File: src/rtl/flash_cmd_sequencer.sv
// JEDEC word-mode command sequencer for the loader flash bus: one request at a time,
// fixed strobe timing, RY/BY# wait with timeout, one response per request.
module flash_cmd_sequencer #(
    parameter int SETUP_CYC   = 2,
    parameter int WE_CYC      = 3,
    parameter int RD_CYC      = 4,
    parameter int BUSY_DLY    = 4,
    parameter int TIMEOUT_CYC = 2**24
) (
    input  logic        CLK_MCU,
    input  logic        RESET,
    input  logic        REQ_VALID,
    output logic        REQ_READY,
    input  logic [1:0]  REQ_CMD,
    input  logic [17:0] REQ_ADDR,
    input  logic [15:0] REQ_DATA,
    output logic        RSP_VALID,
    output logic [15:0] RSP_DATA,
    output logic        RSP_ERR,
    output logic [17:0] FLASH_ADDR,
    output logic [15:0] FLASH_DOUT,
    output logic        FLASH_DRIVE,
    input  logic [15:0] FLASH_DIN,
    output logic        nFLASH_WE,
    output logic        nFLASH_OE,
    input  logic        nFLASH_BUSY,
    output logic        SEQ_BUSY
);

    localparam int PH_MAX1 = (SETUP_CYC > WE_CYC) ? SETUP_CYC : WE_CYC;
    localparam int PH_MAX2 = (RD_CYC > BUSY_DLY) ? RD_CYC : BUSY_DLY;
    localparam int PH_MAX  = (PH_MAX1 > PH_MAX2) ? PH_MAX1 : PH_MAX2;
    localparam int PH_W    = $clog2(PH_MAX + 1);
    localparam logic [24:0] TO_LAST = 25'(TIMEOUT_CYC - 1);

    localparam logic [1:0] CMD_READ   = 2'd0;
    localparam logic [1:0] CMD_PROG   = 2'd1;
    localparam logic [1:0] CMD_SECTOR = 2'd2;

    typedef enum logic [3:0] {
        S_IDLE, S_W_SETUP, S_W_LOW, S_W_HOLD, S_BUSY_DLY,
        S_BUSY_WAIT, S_R_SETUP, S_R_LOW, S_DONE
    } state_t;

    state_t          r_state;
    state_t          w_state_next;
    logic [1:0]      r_cmd;
    logic [17:0]     r_addr;
    logic [15:0]     r_data;
    logic [2:0]      r_step;
    logic [2:0]      w_step_next;
    logic [PH_W-1:0] r_ph;
    logic [PH_W-1:0] w_ph_next;
    logic [24:0]     r_to_cnt;
    logic            r_busy_meta;
    logic            r_busy_sync;
    logic            r_we_n;
    logic            r_oe_n;
    logic            r_drive;
    logic [17:0]     r_flash_addr;
    logic [15:0]     r_flash_dout;
    logic            r_rsp_valid;
    logic            r_rsp_err;
    logic [15:0]     r_rsp_data;

    logic            w_err_next;
    logic            w_to_hit;
    logic            w_last_step;
    logic [1:0]      w_cmd_eff;
    logic [17:0]     w_addr_eff;
    logic [15:0]     w_data_eff;
    logic [17:0]     w_tbl_addr;
    logic [15:0]     w_tbl_data;

    assign w_to_hit    = (r_to_cnt == TO_LAST);
    assign w_last_step = (r_cmd == CMD_PROG) ? (r_step == 3'd3) : (r_step == 3'd5);

    // In IDLE the table is looked up from the live request so the first step's
    // address/data are on the bus in the very first W_SETUP cycle.
    assign w_cmd_eff  = (r_state == S_IDLE) ? REQ_CMD  : r_cmd;
    assign w_addr_eff = (r_state == S_IDLE) ? REQ_ADDR : r_addr;
    assign w_data_eff = (r_state == S_IDLE) ? REQ_DATA : r_data;

    always_comb begin
        w_tbl_addr = 18'h00555;
        w_tbl_data = 16'h00AA;
        if (w_cmd_eff == CMD_PROG) begin
            case (w_step_next)
                3'd0:    begin w_tbl_addr = 18'h00555; w_tbl_data = 16'h00AA; end
                3'd1:    begin w_tbl_addr = 18'h002AA; w_tbl_data = 16'h0055; end
                3'd2:    begin w_tbl_addr = 18'h00555; w_tbl_data = 16'h00A0; end
                default: begin w_tbl_addr = w_addr_eff; w_tbl_data = w_data_eff; end
            endcase
        end else begin
            case (w_step_next)
                3'd0:    begin w_tbl_addr = 18'h00555; w_tbl_data = 16'h00AA; end
                3'd1:    begin w_tbl_addr = 18'h002AA; w_tbl_data = 16'h0055; end
                3'd2:    begin w_tbl_addr = 18'h00555; w_tbl_data = 16'h0080; end
                3'd3:    begin w_tbl_addr = 18'h00555; w_tbl_data = 16'h00AA; end
                3'd4:    begin w_tbl_addr = 18'h002AA; w_tbl_data = 16'h0055; end
                default: begin
                    if (w_cmd_eff == CMD_SECTOR) begin
                        w_tbl_addr = w_addr_eff;
                        w_tbl_data = 16'h0030;
                    end else begin
                        w_tbl_addr = 18'h00555;
                        w_tbl_data = 16'h0010;
                    end
                end
            endcase
        end
    end

    always_comb begin
        w_state_next = r_state;
        w_step_next  = r_step;
        w_err_next   = 1'b0;
        case (r_state)
            S_IDLE: begin
                if (REQ_VALID) begin
                    w_step_next  = 3'd0;
                    w_state_next = (REQ_CMD == CMD_READ) ? S_R_SETUP : S_W_SETUP;
                end
            end
            S_W_SETUP: if (r_ph == PH_W'(SETUP_CYC - 1)) w_state_next = S_W_LOW;
            S_W_LOW:   if (r_ph == PH_W'(WE_CYC - 1))    w_state_next = S_W_HOLD;
            S_W_HOLD: begin
                if (w_last_step) begin
                    w_state_next = S_BUSY_DLY;
                end else begin
                    w_step_next  = r_step + 3'd1;
                    w_state_next = S_W_SETUP;
                end
            end
            S_BUSY_DLY: begin
                if (w_to_hit) begin
                    w_state_next = S_DONE;
                    w_err_next   = 1'b1;
                end else if (r_ph == PH_W'(BUSY_DLY - 1)) begin
                    w_state_next = S_BUSY_WAIT;
                end
            end
            S_BUSY_WAIT: begin
                // A ready flash takes priority over a timeout in the same cycle.
                if (r_busy_sync) begin
                    w_state_next = S_DONE;
                end else if (w_to_hit) begin
                    w_state_next = S_DONE;
                    w_err_next   = 1'b1;
                end
            end
            S_R_SETUP: if (r_ph == PH_W'(SETUP_CYC - 1)) w_state_next = S_R_LOW;
            S_R_LOW:   if (r_ph == PH_W'(RD_CYC - 1))    w_state_next = S_DONE;
            S_DONE:    w_state_next = S_IDLE;
            default:   w_state_next = S_IDLE;
        endcase
    end

    assign w_ph_next = (w_state_next != r_state) ? '0 : r_ph + PH_W'(1);

    always_ff @(posedge CLK_MCU) begin
        if (RESET) begin
            r_state      <= S_IDLE;
            r_cmd        <= 2'd0;
            r_addr       <= 18'd0;
            r_data       <= 16'd0;
            r_step       <= 3'd0;
            r_ph         <= '0;
            r_to_cnt     <= 25'd0;
            r_busy_meta  <= 1'b0;
            r_busy_sync  <= 1'b0;
            r_we_n       <= 1'b1;
            r_oe_n       <= 1'b1;
            r_drive      <= 1'b0;
            r_flash_addr <= 18'd0;
            r_flash_dout <= 16'd0;
            r_rsp_valid  <= 1'b0;
            r_rsp_err    <= 1'b0;
            r_rsp_data   <= 16'd0;
        end else begin
            r_state     <= w_state_next;
            r_step      <= w_step_next;
            r_ph        <= w_ph_next;
            r_busy_meta <= nFLASH_BUSY;
            r_busy_sync <= r_busy_meta;

            if (r_state == S_IDLE && REQ_VALID) begin
                r_cmd  <= REQ_CMD;
                r_addr <= REQ_ADDR;
                r_data <= REQ_DATA;
            end

            if (w_state_next == S_BUSY_DLY && r_state != S_BUSY_DLY) begin
                r_to_cnt <= 25'd0;
            end else if (r_state == S_BUSY_DLY || r_state == S_BUSY_WAIT) begin
                r_to_cnt <= r_to_cnt + 25'd1;
            end

            // Strobes and bus outputs follow the next state so they are registered.
            r_we_n  <= (w_state_next != S_W_LOW);
            r_oe_n  <= (w_state_next != S_R_LOW);
            r_drive <= (w_state_next == S_W_SETUP) || (w_state_next == S_W_LOW) ||
                       (w_state_next == S_W_HOLD);

            if (w_state_next == S_W_SETUP && r_state != S_W_SETUP) begin
                r_flash_addr <= w_tbl_addr;
                r_flash_dout <= w_tbl_data;
            end else if (w_state_next == S_R_SETUP && r_state == S_IDLE) begin
                r_flash_addr <= REQ_ADDR;
            end

            if (r_state == S_R_LOW && w_state_next == S_DONE) begin
                r_rsp_data <= FLASH_DIN;
            end

            r_rsp_valid <= (w_state_next == S_DONE);
            r_rsp_err   <= (w_state_next == S_DONE) && w_err_next;
        end
    end

    assign REQ_READY   = (r_state == S_IDLE);
    assign SEQ_BUSY    = ~REQ_READY;
    assign RSP_VALID   = r_rsp_valid;
    assign RSP_ERR     = r_rsp_err;
    assign RSP_DATA    = r_rsp_data;
    assign FLASH_ADDR  = r_flash_addr;
    assign FLASH_DOUT  = r_flash_dout;
    assign FLASH_DRIVE = r_drive;
    assign nFLASH_WE   = r_we_n;
    assign nFLASH_OE   = r_oe_n;

endmodule

File: config.mk
export PLATFORM = ihp-sg13g2
export DESIGN_NAME = flash_cmd_sequencer
export DESIGN_NICKNAME = d
export VERILOG_FILES = /design/src/rtl/flash_cmd_sequencer.sv
export SDC_FILE = /design/constraint.sdc
export NUM_CORES = 1
export LEC_CHECK = 0
export BUFFER_PORTS_ARGS = -buffer_cell sg13g2_buf_2
export CAP_MARGIN = 0
export CORE_MARGIN = 20
export CORE_UTILIZATION = 55
export CTS_CLUSTER_SIZE = 6
export DETAILED_ROUTE_END_ITERATION = 8
export GPL_ROUTABILITY_DRIVEN = 0
export HOLD_SLACK_MARGIN = 0.12
export PLACE_DENSITY = 0.88
export SYNTH_ARGS = -nofsm -noshare
export SYNTH_HDL_FRONTEND = slang
export SYNTH_SLANG_ARGS = --single-unit
File: constraint.sdc
create_clock -name CLK_MCU -period 1.9 [get_ports CLK_MCU]
set_clock_uncertainty 0.05 [all_clocks]
set_input_delay 0.095 -clock CLK_MCU [delete_from_list [all_inputs] [get_ports CLK_MCU]]
set_output_delay 0.095 -clock CLK_MCU [all_outputs]
set_load 0.05 [all_outputs]
# Word-level counts from Yosys, hierarchy flattened
# Cells that the tools add are included.
[word_totals]
elab_cells = 103
input_bits = 56
output_inout_bits = 57
ff_bits = 128
[op_classes]
n_bitwise = 1
n_reduce_logical = 19
add_sub_neg = 3
n_mux = 32
n_eq_ne = 31
[ops]
columns = ["operator", "n"]
rows = [
  ["$mux 18", 5],
  ["$pmux 18 s2", 2],
  ["$pmux 16 s3", 1],
  ["$mux 4", 9],
  ["$mux 16", 2],
  ["$pmux 4 s8", 1],
  ["$add 25x1->25 const B", 1],
  ["$eq 25x24->1 const B", 1],
  ["$eq 4x3->1 const B", 6],
  ["$pmux 8 s3", 1],
  ["$eq 4x2->1 const B", 4],
  ["$eq 3x2->1 const B", 5],
  ["$mux 3", 4],
  ["$reduce_or 2->1", 5],
  ["$eq 4x1->1 const B", 2],
  ["$ne 4x3->1 const B", 2],
  ["$add 3x1->3 const B", 2],
  ["$eq 3x1->1 const B", 2],
  ["$eq 3x3->1 const B", 2],
  ["$logic_and 1x1->1", 6],
  ["$mux 6", 1],
  ["$pmux 3 s2", 1],
  ["$eq 2x1->1 const B", 2],
  ["$eq 4x4->1 const B", 1],
  ["other kinds (14)", 18],
]

# Longest topological paths before layout
# Gate-level depths: netlist (run 1).
[depth]
depth_word = 9
mapped_depth = 11
ltp_nobuf = 8

# Least setup slack after synthesis (run 1)
# No wires, ideal clock.
[synth_path]
path_type = "reg-to-reg"
from = "register r_state[3]"
to = "register r_flash_addr[17], in the netlist FLASH_ADDR[17]"
period_less_slack_ns = 1.707
n_path_buf = 3
arrival_ns = 1.519
setup_ns = 0.138
path_stages_with_launch = 11
required_ns = 1.712
setup_slack_ns = 0.193
path_cell_list = "dfrbpq_1 -> buf_4 -> nor4_2 -> and2_1 -> a221oi_1 -> buf_4 -> nor4_2 -> a22oi_1 -> buf_4 -> nand2b_1 -> a221oi_1"
[synth_between]
elab_chain_len = 7
word_cells_on_any_way = 42
classes_between = "eq/ne: 16; mux: 18; reduce/logical: 8"
[synth_lines]
columns = ["item", "line_no", "text"]
rows = [
  ["from (decl)", "45", "state_t r_state;"],
  ["from (signal assigned)", "181", "r_state <= w_state_next;"],
  ["$eq 4x2->1 or $logic_not 4->1 (tied branches)", "118, 80, 81", ""],
  ["$pmux 3 s2 or $mux 2 (tied branches)", "118, 80", ""],
  ["$eq 3x2->1, or another cell as far along", "95", "case (w_step_next)"],
  ["$reduce_or 3->1 (no line), or another cell as far along", "n/a", ""],
  ["$pmux 18 s2, on equally long branches", "95, 88", ""],
  ["$mux 18", "87", "if (w_cmd_eff == CMD_PROG) begin"],
  ["$mux 18", "205", "if (w_state_next == S_W_SETUP && r_state != S_W_SETUP) begin"],
  ["to (signal assigned)", "206", "r_flash_addr <= w_tbl_addr;"],
  ["to (decl)", "60", "logic [17:0] r_flash_addr;"],
]
# Parallel ways exist; a longest one is shown, timed or not.
# A chain may end at the register's enable or synchronous reset.

# Worst setup path after layout (run 1)
[layout_path]
from = "register r_state[2]"
to = "register r_flash_addr[12], in the netlist FLASH_ADDR[12]"
# Same word-level chain as after synthesis.

==> results of run 1 <==
[final cells by class]
cell class,count,area [um^2]
tie cells,127,922
multi-input cells,577,5640
clock inverters,1,5.44
inverters,23,127
repair buffers,251,2650
clock buffers,49,1500
flip-flops and latches,127,6220
fillers,879,5080
[cells by family (layout without fill, tap and decap cells)]
family,after synthesis,in the layout
xor+xnor,26,26
flops,127,127
buf+inv,85,324
mux,39,39
compound gates,144,144
other cells,1,127
simple gates,368,368
[worst register-to-register path: stages (launching register included)]
cell	delay [ps]
dfrbpq_1	180
buf_1	150
or2_1	200
nor2_1	90
a221oi_1	410
nor2_1	150
a22oi_1	180
buf_2	150
nand2b_1	90
a221oi_1	70
[through the flow]
stage,worst slack [ps],utilization
2_1_floorplan,193,-
3_3_place_gp,154,0.652
3_5_place_dp,45.8,0.652
4_1_cts,21.2,0.766
5_1_grt,-62.1,0.770
6_report,36.0,0.770
[sequential cells by signal, indices dropped and copies added, names as in the netlist]
register / cells
r_addr: 18
r_data: 16
r_busy_meta: 1
RSP_DATA: 16
r_ph: 3
FLASH_DRIVE: 1
r_step: 3
r_cmd: 2
nFLASH_WE: 1
r_busy_sync: 1
nFLASH_OE: 1
r_state: 4
RSP_ERR: 1
FLASH_DOUT: 16
FLASH_ADDR: 18
r_to_cnt: 25
[placed cells by master, fill, tap and decap left out, types with 2 or more instances in the layout]
| cell type | n |
|---|---|
| a21o_1 | 5 |
| nor2b_1 | 10 |
| nor2_1 | 84 |
| xor2_1 | 11 |
| inv_1 | 23 |
| buf_16 | 16 |
| and3_1 | 5 |
| a21oi_1 | 70 |
| xnor2_1 | 15 |
| o21ai_1 | 31 |
| nand2_1 | 141 |
| a21oi_2 | 3 |
| buf_1 | 64 |
| a22oi_1 | 13 |
| buf_2 | 122 |
| nand3_1 | 18 |
| and2_1 | 12 |
| or3_1 | 2 |
| dlygate4sd3_1 | 63 |
| buf_8 | 35 |
| dfrbpq_1 | 127 |
| nor4_2 | 4 |
| nand4_1 | 7 |
| nand3b_1 | 2 |
| or2_1 | 14 |
| tiehi | 127 |
| nor3_1 | 26 |
| mux2_1 | 39 |
| nor2_2 | 3 |
| nor4_1 | 7 |
| a221oi_1 | 22 |
| nand2b_1 | 29 |
[worst max-delay path by stage]
stage / depth (start not counted) / end
2_1_floorplan: 10 / FLASH_ADDR[17]$_SDFFE_PP0P_
3_3_place_gp: 9 / FLASH_DOUT[0]$_SDFFE_PP0P_
3_5_place_dp: 9 / FLASH_DOUT[0]$_SDFFE_PP0P_
4_1_cts: 9 / FLASH_DOUT[6]$_SDFFE_PP0P_
5_1_grt: 9 / FLASH_DOUT[6]$_SDFFE_PP0P_
6_report: 9 / FLASH_ADDR[12]$_SDFFE_PP0P_
[layer usage]
layer	vias up	track usage	wire, um
Metal5	-	0	70
Metal4	14	0.00740	2230
Metal3	353	0.149	11500
Metal2	3056	0.284	15100
Metal1	3371	-	-
[power groups by stage]
| stage | Clock (mW) | Combinational (mW) | Sequential (mW) |
|---|---|---|---|
| after floorplan | 0 | 0.858 | 4.23 |
| after global placement | 0 | 1.36 | 4.06 |
| after detailed placement | 0 | 1.39 | 4.06 |
| after CTS | 3.52 | 1.47 | 4.04 |
| after global routing | 3.66 | 1.65 | 4.06 |
| final | 3.50 | 1.54 | 4.04 |
[repair_timing]
item | in CTS | in global routing
endpoints found under the setup margin | 0 | 27
gates resized for setup | 0 | 6
endpoints found under the hold margin | 99 | 0
hold buffers | 63 | 0
setup buffers | 0 | 10
==> flow_summary.yaml, run 1 <==
synthesis:
  synthSimpleGateAreaFrac: 0.245
  yosys.cell_count.top_type: "nand2_1"
  yosys_most_used_dff: "dfrbpq_1"
  synth_comb_area_leader: "simple AND/OR/NAND/NOR gates"
  syn_area_per_cell_um2: 15.8
  netlist_area_mm2: 0.0125
  synth.mux.area_fraction: 0.0565
  synth-seq-area-share: 0.497
  yosys.area.top_type: "dfrbpq_1"
  synth_xor_area_frac: 0.0302
  synth_compound_area_frac: 0.118
  netlist_top_cells_count: "141 x nand2_1, 127 x dfrbpq_1, 84 x nor2_1"
  netlist_top_cells_area: "dfrbpq_1 50%, nand2_1 8.2%, mux2_1 5.7%"
  post_synth_num_cell_types: 35
  ys_warn_count: 1
  synth_top_area_share: 0.497
  synth_cells: 790
  ys_ff_latch: 127
final_layout:
  postLayoutCellArea_mm2: 0.0171
  n_antenna_cell: 0
  drive_gt1_frac: 0.161
  nets: 1212
  instances_no_fill: 1155
  area_growth_pct: 36.3
min_path:
  hp-start: "REQ_VALID"
  min_to: "r_step[0]$_SDFF_PP0_"
  hold-path-cell-count: 5
  hp-class: "input port to flop"
timing:
  worst_pin_slew_ps: 450
  rsz0062_at_grt: "true"
  fmax_mhz: 536
  hold_viol: 0
  holdWs_ps: 169
  setup-violations-final: 0
  drv_fanout: 1
  final-max-slew-violation-count: 0
  max-slew-margin-rel: 0.820
  finalSetupTns_ps: 0
  min_period_over_period: 0.981
  fin_crit_ps: 1860
worst_setup_path:
  crit_type: "flop to flop"
  rrSetupSlack_ps: 40
  crit_required_ps: 2080
  cp-end-kind: "flop"
  cp_max_fo: 7
  cpMaxStageDelayCell: "a221oi_1"
  worstReg2RegStart: "r_state[2]$_SDFF_PP0_"
  slowest_delay_ps: 410
  crit_buf_inv: 2
  cp.arrival_ps: 2040
  r2r.worst_path.cells: 9
  startpoint: "r_state[2]$_SDFF_PP0_"
  crit_family: "compound AO/OA/AOI/OAI gates"
  start_kind: "flop"
  reg2reg_to: "FLASH_ADDR[12]$_SDFFE_PP0P_"
  path_cells: "buf_1, or2_1, nor2_1, a221oi_1, nor2_1, a22oi_1, buf_2, nand2b_1, a221oi_1"
power_and_ir_drop:
  power_mw: 9.08
  leakagePower_nw: 456
  pwr-share-comb: 0.170
  switching_share: 0.225
  max-vdd-ir-drop_mv: 7.83
  power_frac_seq: 0.445
  p_clk_frac: 0.385
  p_int_mw: 7.03
  p_sw_mw: 2.05
  powerDensity_mw_per_mm2: 532
detailed_routing:
  drt-pass1-iter-count: 5
  via_per_inst: 5.88
  routed_wirelength_um: 28900
  vias: 6794
  wl_per_cell_um: 25.0
  drt_iter0_drc: 427
  drc: 0
  drtAntennaViolNets: 0
global_route:
  grt_usage: 0.106
  grt_overflow: 0
  antenna_found_initial: 0
  first_global_vias: 6651
  grt_pass1_wl_um: 44600
  grt_max_degree: 17
outcome:
  status: "finished with violations"
  violations: "max-fanout violations"
run:
  drv_cap: 0
floorplan:
  die_w_um: 191
  start_util: 0.565
  rows: 39
  nWellTaps: 0
  die_area_mm2: 0.0364
  ios: 113
  die_y_um: 191
  core_area_mm2: 0.0221
clock_network:
  numCtsBuffers: 49
  worstSkewPairLatency_ps: 370
  cts.reportedPaths.clkPinSlew_ps: 30
  cts_root_buffer: "buf_8"
  htreeDepth: 5
  tritoncts: "built"
  cts_sinks: 127
  clockBufferDepth: 3
placed_design:
  hpwl_um: 19400
  io_buffers: 112
  dpl_cell_area_mm2: 0.0144
  dp.cells: 1032
Note: power is estimated with default switching activity, not from simulation.
==> inputs of run 2 (changes only) <==
==> constraint.sdc (replaced) <==
create_clock -name CLK_MCU -period 1.9 [get_ports CLK_MCU]
set_clock_uncertainty 0.05 [all_clocks]
set_input_delay 0.475 -clock CLK_MCU [delete_from_list [all_inputs] [get_ports CLK_MCU]]
set_output_delay 0.475 -clock CLK_MCU [all_outputs]
set_load 0.05 [all_outputs]
==> run 2 against run 1 <==
The run still ends with max-fanout violations unresolved. Wire length down 11%. Sequential power about the same. Combinational power down 8%. First-iteration DRC count down 29%. Utilization down 4.9 points. Sequential share of layout area up 2.5 points. Via count down 8.8%. Critical endpoint is now SEQ_BUSY. Largest cell class unchanged. Largest power group unchanged.
==> flow_summary.yaml, run 2 (same netlist as run 1, synthesis figures left out) <==
detailed_routing:
  routed_wirelength_um: 25800
  wl_metal2_um: 13700
  wl_metal3_um: 10900
  wl_per_cell_um: 23.7
  drc: 0
  drt_iter0_drc: 305
  top_layer: "Metal5"
  vias: 6194
  drt-pass1-iter-count: 5
  drtAntennaViolNets: 0
  via_per_inst: 5.70
  wl_metal4_um: 1230
floorplan:
  die_area_mm2: 0.0364
  die_y_um: 191
  die_w_um: 191
  ios: 113
  core_area_mm2: 0.0221
  start_util: 0.565
  rows: 39
  nWellTaps: 0
global_route:
  grt_overflow: 0
  grt_usage: 0.0958
  grt_pass1_wl_um: 40400
  antenna_found_initial: 0
  first_global_vias: 6170
  grt_max_degree: 17
timing:
  fin_crit_ps: 1810
  min_period_over_period: 0.953
  worst_pin_slew_ps: 382
  rsz0062_at_grt: "false"
  setup-violations-final: 0
  hold_viol: 0
  fmax_mhz: 552
  final-max-slew-violation-count: 0
  finalSetupTns_ps: 0
  drv_fanout: 1
  max-slew-margin-rel: 0.848
final_layout:
  postLayoutCellArea_mm2: 0.0160
  final_common_cell: "nand2_1"
  drive_gt1_frac: 0.167
  nets: 1144
  largest_reg_flops: 25
  area_growth_pct: 27.7
  layout_common_cells: "141 x nand2_1, 127 x dfrbpq_1, 127 x tiehi"
  n_antenna_cell: 0
  regMostFlops: "r_to_cnt"
outcome:
  status: "finished with violations"
  violations: "max-fanout violations"
clock_network:
  worstSkewPairLatency_ps: 370
  cts.reportedPaths.clkPinSlew_ps: 20
  tritoncts: "built"
  clockBufferDepth: 3
  htreeDepth: 5
  cts_root_buffer: "buf_8"
  cts_sinks: 127
  cts_hold_buf: 0
  numCtsBuffers: 49
worst_setup_path:
  crit_required_ps: 1370
  crit_type: "flop to output port"
  start_kind: "flop"
  cp.arrival_ps: 1290
  cp_max_fo: 8
  cp-end-kind: "output port"
min_path:
  hp-class: "flop to flop"
placed_design:
  io_buffers: 112
  hpwl_um: 19600
  dpl_cell_area_mm2: 0.0145
power_and_ir_drop:
  max-vdd-ir-drop_mv: 24.1
  leakagePower_nw: 488
  powerDensity_mw_per_mm2: 558
run:
  drv_cap: 0
[run 2: cell types whose count changed in the layout (fill, tap and decap cells not counted), sizes merged]
cell / before / now
dlygate4sd3: 63 / 0
buf: 237 / 232
[run 2: metal layers]
layer / track usage / vias up
Metal1: - / 3246
Metal2: 0.249 / 2716
Metal3: 0.144 / 224
Metal4: 0.00173 / 8
Metal5: 0 / -
[run 2: layout make-up]
class	instances	area, um^2
Clock inverter	1	5.44
Sequential cell	127	6220
Timing Repair Buffer	183	1580
Clock buffer	49	1500
Tie cell	127	922
Inverter	23	127
Fill cell	1007	6160
Multi-Input combinational cell	577	5630
[run 2: stage by stage]
stage	util	total power [mW]	worst slack [ps]	hold slack, ps	std cells
final	0.722	8.92	89.3	221	1087
after global routing	0.722	9.22	3.04	209	1087
after CTS	0.721	8.94	73.4	215	1086
after detailed placement	0.653	5.46	67.7	215	1036
after global placement	0.653	5.43	136	201	1036
after floorplan	-	5.08	176	196	916
[run 2: critical path, cell delays in order, from the launching register on]
cell	delay (ps)
dfrbpq_1	250
nor4_2	230
buf_2	200
inv_2	90
buf_2	160
[run 2: what timing repair did]
action / in CTS / in global routing
setup buffers: 0 / 1
gates resized for setup: 0 / 2
setup endpoints to repair: 0 / 12
[run 2: path summary, 6_finish.rpt]
path	startpoint	to	slack (ps)	cells past startpoint
worst max register to register	r_state[2]$_SDFF_PP0_	FLASH_ADDR[4]$_SDFFE_PP0P_	100	10
worst min-delay path	r_busy_meta$_SDFF_PP0_	r_busy_sync$_SDFF_PP0_	220	1
worst max-delay path	r_state[2]$_SDFF_PP0_	SEQ_BUSY	90	4
worst min register to register	r_busy_meta$_SDFF_PP0_	r_busy_sync$_SDFF_PP0_	220	1
[run 2: where the power goes]
part	total (mW)	internal, mW	switching, mW
logic	1.42	0.528	0.893
registers	4.04	3.94	0.102
clock network	3.46	2.49	0.967
==> inputs of run 3 (changes only) <==
CORE_ASPECT_RATIO = 0.8   (was default)
==> run 3 against run 2 <==
Power increased by 1.2%. Worst setup slack got worse by 2.5 ps. Non-clock buffer count increased by 17. Sequential power about the same. The flow still finishes with violations (max-fanout violations). Critical path depth increased by 1. Wire length increased by 8.8%. Hold slack got worse by 7.8 ps. Final cell count increased by 1.6%. Global-route usage increased by 0.79 points. Sequential share of layout area decreased by 0.30 points. Combinational power increased by 4%.
==> flow_summary.yaml, run 3 (same netlist as run 1, synthesis figures left out) <==
power_and_ir_drop:
  leakagePower_nw: 455
  p_sw_mw: 2.04
  power_frac_seq: 0.448
  powerDensity_mw_per_mm2: 560
  max-vdd-ir-drop_mv: 17.3
  p_clk_frac: 0.387
  switching_share: 0.226
  p_int_mw: 6.99
  pwr-share-comb: 0.164
  power_mw: 9.03
detailed_routing:
  via_per_inst: 5.86
  vias: 6472
  drt_iter0_drc: 438
  wl_per_cell_um: 25.4
  wl_metal2_um: 14300
  wl_metal4_um: 1320
  drt-pass1-iter-count: 5
  wl_metal3_um: 12400
  routed_wirelength_um: 28100
  drc: 0
  drtAntennaViolNets: 0
final_layout:
  area_growth_pct: 28.8
  layout_common_cells: "141 x nand2_1, 127 x tiehi, 126 x dfrbpq_1"
  fillerInstances: 935
  seq_area_mm2: 0.00622
  nets: 1161
  post-route-util: 0.744
  n_antenna_cell: 0
  drive_gt1_frac: 0.169
  final_common_cell: "nand2_1"
  largest_reg_flops: 25
  multi_input_area_mm2: 0.00563
  regMostFlops: "r_to_cnt"
worst_setup_path:
  cp_max_fo: 7
  start_kind: "flop"
  crit_type: "flop to output port"
  r2r.worst_path.cells: 10
  rrSetupSlack_ps: 90
  reg2reg_to: "FLASH_DOUT[6]$_SDFFE_PP0P_"
  worstReg2RegStart: "r_state[0]$_SDFF_PP0_"
  crit_required_ps: 1370
  cp.arrival_ps: 1290
  cp-end-kind: "output port"
clock_network:
  cts_root_buffer: "buf_8"
  tritoncts: "built"
  clockBufferDepth: 3
  numCtsBuffers: 49
  cts_sinks: 127
  htreeDepth: 5
  cts.reportedPaths.clkPinSlew_ps: 20
  worstSkewPairLatency_ps: 360
placed_design:
  io_buffers: 112
  hpwl_um: 20300
timing:
  min_period_over_period: 0.954
  fmax_mhz: 552
  fin_crit_ps: 1810
  setup-violations-final: 0
  worst_pin_slew_ps: 357
  drv_fanout: 1
  final-max-slew-violation-count: 0
  hold_viol: 0
  max-slew-margin-rel: 0.858
global_route:
  first_global_vias: 6604
  grt_pass1_wl_um: 44000
  grt_overflow: 0
  antenna_found_initial: 0
  grt_usage: 0.104
  grt_max_degree: 17
floorplan:
  start_util: 0.578
  die_area_mm2: 0.0365
  die_y_um: 175
  core_area_mm2: 0.0217
  rows: 34
  nWellTaps: 0
  ios: 113
  die_w_um: 209
min_path:
  hp-class: "flop to flop"
  hold-path-cell-count: 1
  hp-start: "r_busy_meta$_SDFF_PP0_"
  min_to: "r_busy_sync$_SDFF_PP0_"
outcome:
  status: "finished with violations"
  violations: "max-fanout violations"
run:
  drv_cap: 0
run 3: layout make-up:
type,count,share of cell area
Sequential cell,127,0.386
Multi-Input combinational cell,577,0.349
Timing Repair Buffer,200,0.106
Clock buffer,49,0.0933
Tie cell,127,0.0572
Inverter,23,0.00788
Clock inverter,1,0.000338
run 3: timing repair:
action | CTS | global route
hold buffers | 0 | 0
gates resized for setup | 0 | 6
setup buffers | 1 | 10
gates cloned | 0 | 0
pin swaps | 1 | 3
setup endpoints to repair | 1 | 34
run 3: metrics by stage:
step | setup WS [ps] | setup TNS, ps | std cells | hold WS, ps | area [um^2]
2_1_floorplan | 176 | 0 | 916 | 196 | 13400
3_3_place_gp | 101 | 0 | 1043 | 203 | 14500
3_5_place_dp | 59.1 | 0 | 1043 | 205 | 14500
4_1_cts | 15.0 | 0 | 1094 | 204 | 16000
5_1_grt | -9.98 | -21.4 | 1104 | 201 | 16100
6_report | 86.8 | 0 | 1104 | 213 | 16100
run 3: power groups by stage:
stage	Sequential [mW]	Clock [mW]	Combinational, mW
floorplan	4.23	0	0.858
global placement	4.06	0	1.38
detailed placement	4.07	0	1.41
CTS	4.05	3.50	1.44
global route	4.06	3.65	1.60
finish	4.05	3.50	1.48
run 3: worst max path at each step:
| stage | cells past startpoint | end | slack (ps) | start |
|---|---|---|---|---|
| 2_1_floorplan | 5 | REQ_READY | 180 | r_state[3]$_SDFF_PP0_ |
| 3_3_place_gp | 7 | FLASH_ADDR[11]$_SDFFE_PP0P_ | 100 | REQ_CMD[1] |
| 3_5_place_dp | 7 | FLASH_ADDR[12]$_SDFFE_PP0P_ | 60 | REQ_CMD[1] |
| 4_1_cts | 5 | SEQ_BUSY | 10 | r_state[0]$_SDFF_PP0_ |
| 5_1_grt | 10 | FLASH_DOUT[2]$_SDFFE_PP0P_ | -10 | r_state[0]$_SDFF_PP0_ |
| 6_report | 5 | SEQ_BUSY | 90 | r_state[0]$_SDFF_PP0_ |
run 3: routing by layer:
metal / global-route usage / part of all wire
Metal5: 0 / 0.00075
Metal2: 0.254 / 0.51
Metal4: 0.00204 / 0.047
Metal3: 0.167 / 0.44
run 3: critical path: stages (launching register included):
cell	delay, ps
dfrbpq_2	210
nor4_2	230
buf_4	180
inv_2	60
buf_1	120
buf_4	120
